==> config.mk <==
export PLATFORM = asap7
export DESIGN_NAME = imem_loader
export DESIGN_NICKNAME = d
export VERILOG_FILES = /design/src/rtl/imem_loader.sv
export SDC_FILE = /design/constraint.sdc
export NUM_CORES = 2
export LEC_CHECK = 0
export BUFFER_PORTS_ARGS = -buffer_cell BUFx2_ASAP7_75t_R
export CAP_MARGIN = 20
export CORE_MARGIN = 1.2
export CORE_UTILIZATION = 55
export CORNER = TC
export DETAILED_ROUTE_END_ITERATION = 8
export PLACE_DENSITY = 0.73
export SYNTH_ARGS = -nofsm -noshare
export SYNTH_HDL_FRONTEND = slang
export SYNTH_SLANG_ARGS = --single-unit
==> constraint.sdc <==
# times in ps, capacitances in fF
create_clock -name clk -period 8340 [get_ports clk]
set_clock_uncertainty 10 [all_clocks]
set_input_delay 1251 -clock clk [delete_from_list [all_inputs] [get_ports clk]]
set_output_delay 1251 -clock clk [all_outputs]
set_load 3 [all_outputs]
==> src/rtl/imem_loader.sv <==
// Writable instruction memory filled by a big-endian byte-stream loader; combinational CPU fetch port.
// Optional IMEM_CHECKSUM_EN adds a trailing mod-256 checksum byte to the load frame.
module imem_loader #(
    parameter int unsigned DEPTH_WORDS = 64,
    parameter int unsigned ADDR_W      = $clog2(DEPTH_WORDS)
) (
    input  logic        clk,
    input  logic        rst,
    input  logic        load_req,
    input  logic [7:0]  s_data,
    input  logic        s_valid,
    output logic        s_ready,
    output logic        busy,
    output logic        cpu_hold,
    output logic        done,
    output logic        err,
    input  logic [31:0] addr,
    output logic [31:0] val
);

    localparam int unsigned PTR_W     = ADDR_W + 1;
    localparam logic [31:0] BYTE_SPAN = 32'(DEPTH_WORDS * 4);

    typedef enum logic [2:0] {
        S_IDLE,
        S_LEN_HI,
        S_LEN_LO,
        S_DATA,
        S_CSUM
    } state_t;

    state_t             state;
    logic [7:0]         len_hi;
    logic [PTR_W-1:0]   nwords;
    logic [PTR_W-1:0]   ptr;
    logic [1:0]         bcnt;
    logic [23:0]        word_sr;
    logic [31:0]        mem [DEPTH_WORDS];

    logic               acc_c;
    logic               wr_en_c;
    logic [31:0]        wr_word_c;
    logic [15:0]        len_c;
    logic               last_word_c;
    logic [ADDR_W-1:0]  rd_idx_c;

    assign acc_c       = s_valid && s_ready;
    assign wr_en_c     = (state == S_DATA) && acc_c && (bcnt == 2'd3);
    assign wr_word_c   = {word_sr, s_data};
    assign len_c       = {len_hi, s_data};
    assign last_word_c = (PTR_W'(ptr + PTR_W'(1)) == nwords);
    assign cpu_hold    = busy;

`ifdef IMEM_CHECKSUM_EN
    logic [7:0] csum;
    logic [7:0] csum_next_c;
    assign csum_next_c = 8'(csum + s_data);
`endif

    // Load sequencer; s_ready/busy follow state so they are only updated on transitions
    always_ff @(posedge clk or posedge rst) begin
        if (rst) begin
            state   <= S_IDLE;
            len_hi  <= 8'd0;
            nwords  <= '0;
            ptr     <= '0;
            bcnt    <= 2'd0;
            word_sr <= 24'd0;
            s_ready <= 1'b0;
            busy    <= 1'b0;
            done    <= 1'b0;
            err     <= 1'b0;
`ifdef IMEM_CHECKSUM_EN
            csum    <= 8'd0;
`endif
        end else begin
            done <= 1'b0;
            case (state)
                S_IDLE: begin
                    if (load_req) begin
                        state   <= S_LEN_HI;
                        s_ready <= 1'b1;
                        busy    <= 1'b1;
                        err     <= 1'b0;
                        ptr     <= '0;
                        bcnt    <= 2'd0;
`ifdef IMEM_CHECKSUM_EN
                        csum    <= 8'd0;
`endif
                    end
                end
                S_LEN_HI: begin
                    if (acc_c) begin
                        len_hi <= s_data;
                        state  <= S_LEN_LO;
                    end
                end
                S_LEN_LO: begin
                    if (acc_c) begin
                        if (len_c == 16'd0) begin
                            state   <= S_IDLE;
                            s_ready <= 1'b0;
                            busy    <= 1'b0;
                            done    <= 1'b1;
                        end else if (32'(len_c) > 32'(DEPTH_WORDS)) begin
                            state   <= S_IDLE;
                            s_ready <= 1'b0;
                            busy    <= 1'b0;
                            err     <= 1'b1;
                        end else begin
                            nwords <= PTR_W'(len_c);
                            state  <= S_DATA;
                        end
                    end
                end
                S_DATA: begin
                    if (acc_c) begin
`ifdef IMEM_CHECKSUM_EN
                        csum <= csum_next_c;
`endif
                        bcnt <= 2'(bcnt + 2'd1);
                        if (bcnt != 2'd3) begin
                            word_sr <= {word_sr[15:0], s_data};
                        end else begin
                            ptr <= PTR_W'(ptr + PTR_W'(1));
                            if (last_word_c) begin
`ifdef IMEM_CHECKSUM_EN
                                state <= S_CSUM;
`else
                                state   <= S_IDLE;
                                s_ready <= 1'b0;
                                busy    <= 1'b0;
                                done    <= 1'b1;
`endif
                            end
                        end
                    end
                end
`ifdef IMEM_CHECKSUM_EN
                S_CSUM: begin
                    if (acc_c) begin
                        state   <= S_IDLE;
                        s_ready <= 1'b0;
                        busy    <= 1'b0;
                        if (s_data == csum) begin
                            done <= 1'b1;
                        end else begin
                            err <= 1'b1;
                        end
                    end
                end
`endif
                default: begin
                    state   <= S_IDLE;
                    s_ready <= 1'b0;
                    busy    <= 1'b0;
                end
            endcase
        end
    end

    // Word store; reset clears the whole program image
    always_ff @(posedge clk or posedge rst) begin
        if (rst) begin
            for (int i = 0; i < int'(DEPTH_WORDS); i++) begin
                mem[i] <= 32'd0;
            end
        end else if (wr_en_c) begin
            mem[ptr[ADDR_W-1:0]] <= wr_word_c;
        end
    end

    assign rd_idx_c = addr[ADDR_W+1:2];
    assign val      = (addr < BYTE_SPAN) ? mem[rd_idx_c] : 32'd0;

endmodule

Yosys cells after proc, flatten, opt, wreduce, memory -nomap -nowiden
Index checks and enable logic that the tools add are counted.
Storage, ports and cells
  flip-flop bits (word level): 2102
  logic and storage cells: 158
  ROM bits: 0
  memories: 0
  bits in writable memories: 0
  bits in latches: 0
  output and inout bits: 37
  bits of input ports: 44
Operators by class
  order comparisons: 5
  bitwise logic cells: 5
  mux-type cells: 42
  reduce and logical (&&, ||, !) cells: 16
  $mul: 0
  equal/unequal tests: 15
  divide/modulo/power cells: 0
  add/subtract/negate cells: 2
  shift operators: 0
Operator list (number)
  bitwise mux 2048 bit: 1
  binary-select mux 32 bit (select 6 bit): 1
  demux 32 bit (select 6 bit): 1
  2-to-1 mux 32 bit: 4
  less-than comparator 32 x 9 -> 1 bit, second input constant: 1
  2-to-1 mux 7 bit: 3
  2-to-1 mux 3 bit: 6
  inequality test 2 bit, second input constant: 9
  > comparator 16 x 7 -> 1 bit, second input constant: 1
  logical NOT 16 bit: 1
  2-to-1 mux 1 bit: 16
  >= comparator 7 bit, second input constant: 2
  inverter 6 -> 7 bit: 2
  one-hot mux 7 bit (2 select lines): 1
  one-hot mux 3 bit (4 select lines): 1
  2-to-1 mux 2 bit: 4
  AND reduction 4 bit: 2
  adder 7 x 1 -> 7 bit, second input constant: 1
  equality test 7 bit: 1
  less-than comparator 7 x 1 -> 1 bit, second input constant: 1
  AND reduction 7 bit: 1
  equality test 3 x 2 -> 1 bit, second input constant: 2
  AND reduction 3 bit: 2
  AND reduction 6 bit: 1
  other kinds (13): 20

Longest topological paths before layout
  depth in word-level cells: 6
  mapped depth: 12
  mapped depth without buffers: 7

Least setup slack after synthesis
Ideal clock, no wire load.
  path kind: input to output
  start: in addr[2]
  end: out val[9]
  stages on the path: 9
  path buffers: 5
  arrival: 1530.4 ps
  setup slack: 5548.6 ps
  cells stage by stage: BUFx2 -> BUFx3 -> BUFx2 -> BUFx2 -> BUFx2 -> OA211x2 -> OR4x1 -> AO32x1 -> OA21x2
On the way
  word-level cells in the longest chain between the ends: 5
  elaborated cells on any way between the ends: 6
  those cells by class: 1 x order compare; 4 x mux; 1 x bitwise
Ends and longest elaborated chain
  start, declared: line 17  | input logic [31:0] addr,
  inverter 6 -> 7 bit (implied by the code): line 174  | assign val = (addr < BYTE_SPAN) ? mem[rd_idx_c] : 32'd0;
  binary-select mux 32 bit (select 6 bit): line 174
  2-to-1 mux 32 bit (implied by the code) (2 in a row): line 174
  2-to-1 mux 32 bit *: line 174
  end, declared: line 18  | output logic [31:0] val
Mark *: on every way between the ends. The rest lies on a longest branch, timed or not. The select of a mux whose other input is x is not followed.

Final worst setup path
  start: in addr[2]
  end: out val[7]
Same word-level chain as after synthesis.

==> results.cfg <==
[status]
status = finished with violations
violations = max-slew violations

[sta]
fmax_ghz = 0.300
rsz0062_at_grt = no
max_slew_margin_pct = -18.7
period_share_pct = 40.0
setup_tns_ps = 0
setup_violations = 0
period_needed_ps = 3335
tightest_slew_ps = 380
maxSlewViolCount = 79
final-hold-violation-count = 0

[worst_setup_path]
required_ps = 7079
start_kind = input pin
end_kind = output port
critPathArrivalTime_ps = 2074
r2r-start = state[0]$_DFFE_PP0P_
cp-startpoint = addr[2]
path_class = input pin to output port
cp_max_fo = 58

[power_and_ir_drop]
switchingPower_w = 0.000143
p_per_area_nw_per_um2 = 313
cellLeakagePower_nw = 1500
finalPower_w = 0.000552
clockPowerShare_pct = 49.1
vdd_drop_max_mv = 0.255
combPwrFrac_pct = 8.2
seq_power_share_pct = 42.7
p_int_w = 0.000408
switching_share_pct = 25.8

[clocking]
h-tree-depth = 3
post-cts-setup-buffers = 0
clock_sinks = 2101
ctsHoldBuffers = 0
cts_buffers = 118
cts_root_buf = BUFx16f
cts_tree = done
cts.clk_slew.worst_paths_ps = 15
clock_latency_ps = 133
clockBufferDepth = 4
cts_resized = 0

[detailed_routing]
vias = 119123
first_pass_iters = 6
drt-wirelength-per-cell_um = 3.48
post-route-drc-count = 0
vias_per_cell = 8.96
routed_wl_mm = 46.2
drt_iter0_markers = 3250
ant_nets = 0

[logic_synthesis]
post_synth.cell_area_avg_um2 = 0.147
yosysWarnings = 1
ys_seq_area_share_pct = 48.6
synth.distinct_cells = 39
ys_ff_latch = 2101
syn_area_um2 = 1640
synth_ff_type = DFFASRHQNx1
async_flop_share_pct = 100
syn_inst = 11165

[floorplanning]
die_w_um = 57.0
initial_utilization_pct = 55.4
num_rows = 201
core_um2 = 2960
die_area_um2 = 3250
die_y_um = 57.0
boundaryPins = 81

[grt]
grt_util_all_layers_pct = 16.7
grt_pass1_vias = 102764
grt_max_degree = 153
overflow = 0
grt_pass1_wl_mm = 66.0

[placed_design]
place.gp.congestion = 0.597
io_buffers = 78
dpl.hpwl_mm = 27.3
post_dp_cell_area_um2 = 1700

[job]
drv_cap = 0

[hold_path]
min_from = mem[1372]$_DFFE_PP0P_
hold_path_class = register to register

[final_layout]
final_area_um2 = 1760
n_antenna_cell = 0
area_delta_synth_final_pct = 7.45
drive_gt1_share_pct = 29.4
fin_nets = 12641
## power groups by stage
stage,combinational [W],clock [W],sequential (W)
after floorplan,0.0000364,0,0.000282
after global placement,0.0000438,0,0.000242
after detailed placement,0.0000440,0,0.000242
after CTS,0.0000440,0.000270,0.000236
after global routing,0.0000470,0.000278,0.000236
final,0.0000452,0.000271,0.000236
## area by class of cell
type	instances	area, µm²
multi-input cells	7414	736
well taps	605	17.6
clock buffers	174	59.5
flip-flops and latches	2101	796
clock inverters	42	4.29
inverters	534	23.6
repair buffers	327	31.7
fillers	14844	1200
tie cells	2101	91.9
## metrics by stage
step	std cells	setup WS, ps	hold WS, ps	util [%]
after floorplan	13265	1156	45.0	-
after global placement	13079	5021	46.6	57.3
after detailed placement	13079	5025	47.3	57.3
after CTS	13295	5025	47.0	59.5
after global routing	13298	4998	47.5	59.5
final	13298	5005	46.4	59.5
## logic make-up after synthesis
group	after synthesis	share of synthesized area (%)
AO/OA/AOI/OAI	3768	25.2
XOR/XNOR	9	0.0881
buffers and inverters	1649	6.49
flip-flops	2101	48.6
other	1	0.00267
AND/OR/NAND/NOR	3637	19.7
## worst max-delay path, stage by stage
cell and delay, ps:
BUFx8 31, BUFx3 85, BUFx3 83, BUFx3 89, BUFx3 92, BUFx3 94
OR2x2 45, OA211x2 27, AOI211x1 12, OR4x1 44, AO21x1 30, AND4x1 26
BUFx2 27
## layout by cell type (no fill, tap or decap), types with 9 or more instances in the layout
cell type	n
NAND3x1	13
TIEHIx1	2101
AO32x1	19
BUFx2	90
AND4x1	28
BUFx16f	9
BUFx3	204
OAI21x1	24
NAND2x1	1453
AO33x2	24
OA211x2	687
INVx1	527
OR2x2	187
AND2x2	1286
DFFASRHQNx1	2101
BUFx24	112
AO221x1	17
INVx3	19
BUFx8	16
OA21x2	974
OR4x1	111
BUFx6f	36
NOR2x1	32
BUFx10	33
AO21x1	687
OR3x1	196
AND3x1	310
INVx4	17
AOI21x1	1226
AOI211x1	94
## path summary, 6_finish.rpt
kind                       slack, ps  depth (start not counted)               endpoint
setup / recovery                5005                         13                 val[7]
hold / removal                    46                          1  mem[1372]$_DFFE_PP0P_
setup reg to reg                7650                          8  mem[1224]$_DFFE_PP0P_
hold reg to reg                   46                          1  mem[1372]$_DFFE_PP0P_
max in group asynchronous       6612                          6   mem[969]$_DFFE_PP0P_
min in group asynchronous       1142                          2   mem[768]$_DFFE_PP0P_
## state kept, by name, indices dropped and copies added (netlist names)
| register | cells |
|---|---|
| mem | 2048 |
| state | 2 |
| word_sr | 24 |
| nwords | 7 |
| busy | 1 |
| done | 1 |
| bcnt | 2 |
| ptr | 7 |
| len_hi | 8 |
| err | 1 |
## per-layer routing
layer | track usage [%] | part of all wire (%) | up-vias | wire [µm]
M7 | 0.0238 | 0.019 | - | 9
M4 | 6.39 | 19 | 732 | 8770
M6 | 0 | 0.076 | 4 | 35
M1 | - | - | 38255 | -
M2 | 39.3 | 30 | 68288 | 13900
M3 | 34.1 | 49 | 11810 | 22500
M5 | 2.28 | 2.2 | 34 | 1020
## cells in the mapped netlist (2+ instances only)
library cell	count	area [µm²]
AND4x1	28	2.86
AND5x1	3	0.350
BUFx4f	4	0.467
BUFx3	66	5.77
NAND2x1	1453	127
OAI22x1	7	1.02
AO221x1	17	2.48
NOR3x1	2	0.321
BUFx6f	6	0.875
AO21x1	687	60.1
AND3x1	310	27.1
AOI211x1	94	16.4
INVx1	533	23.3
AO32x1	19	2.22
OA21x2	974	99.4
XOR2x2	2	0.321
OR5x1	7	0.816
OAI21x1	24	2.80
NAND2x2	3	0.437
OA33x2	7	1.02
BUFx2	1038	75.7
AND2x4	5	0.729
XNOR2x2	7	1.12
AO33x2	24	3.50
OA211x2	687	80.1
AOI21x1	1226	143
OR3x1	196	17.1
AND2x2	1286	112
OR2x2	187	16.4
NAND3x1	13	2.08
NOR2x1	32	2.80
DFFASRHQNx1	2101	796
OR4x1	111	11.3
No activity file was read; power rests on OpenSTA's default activity.
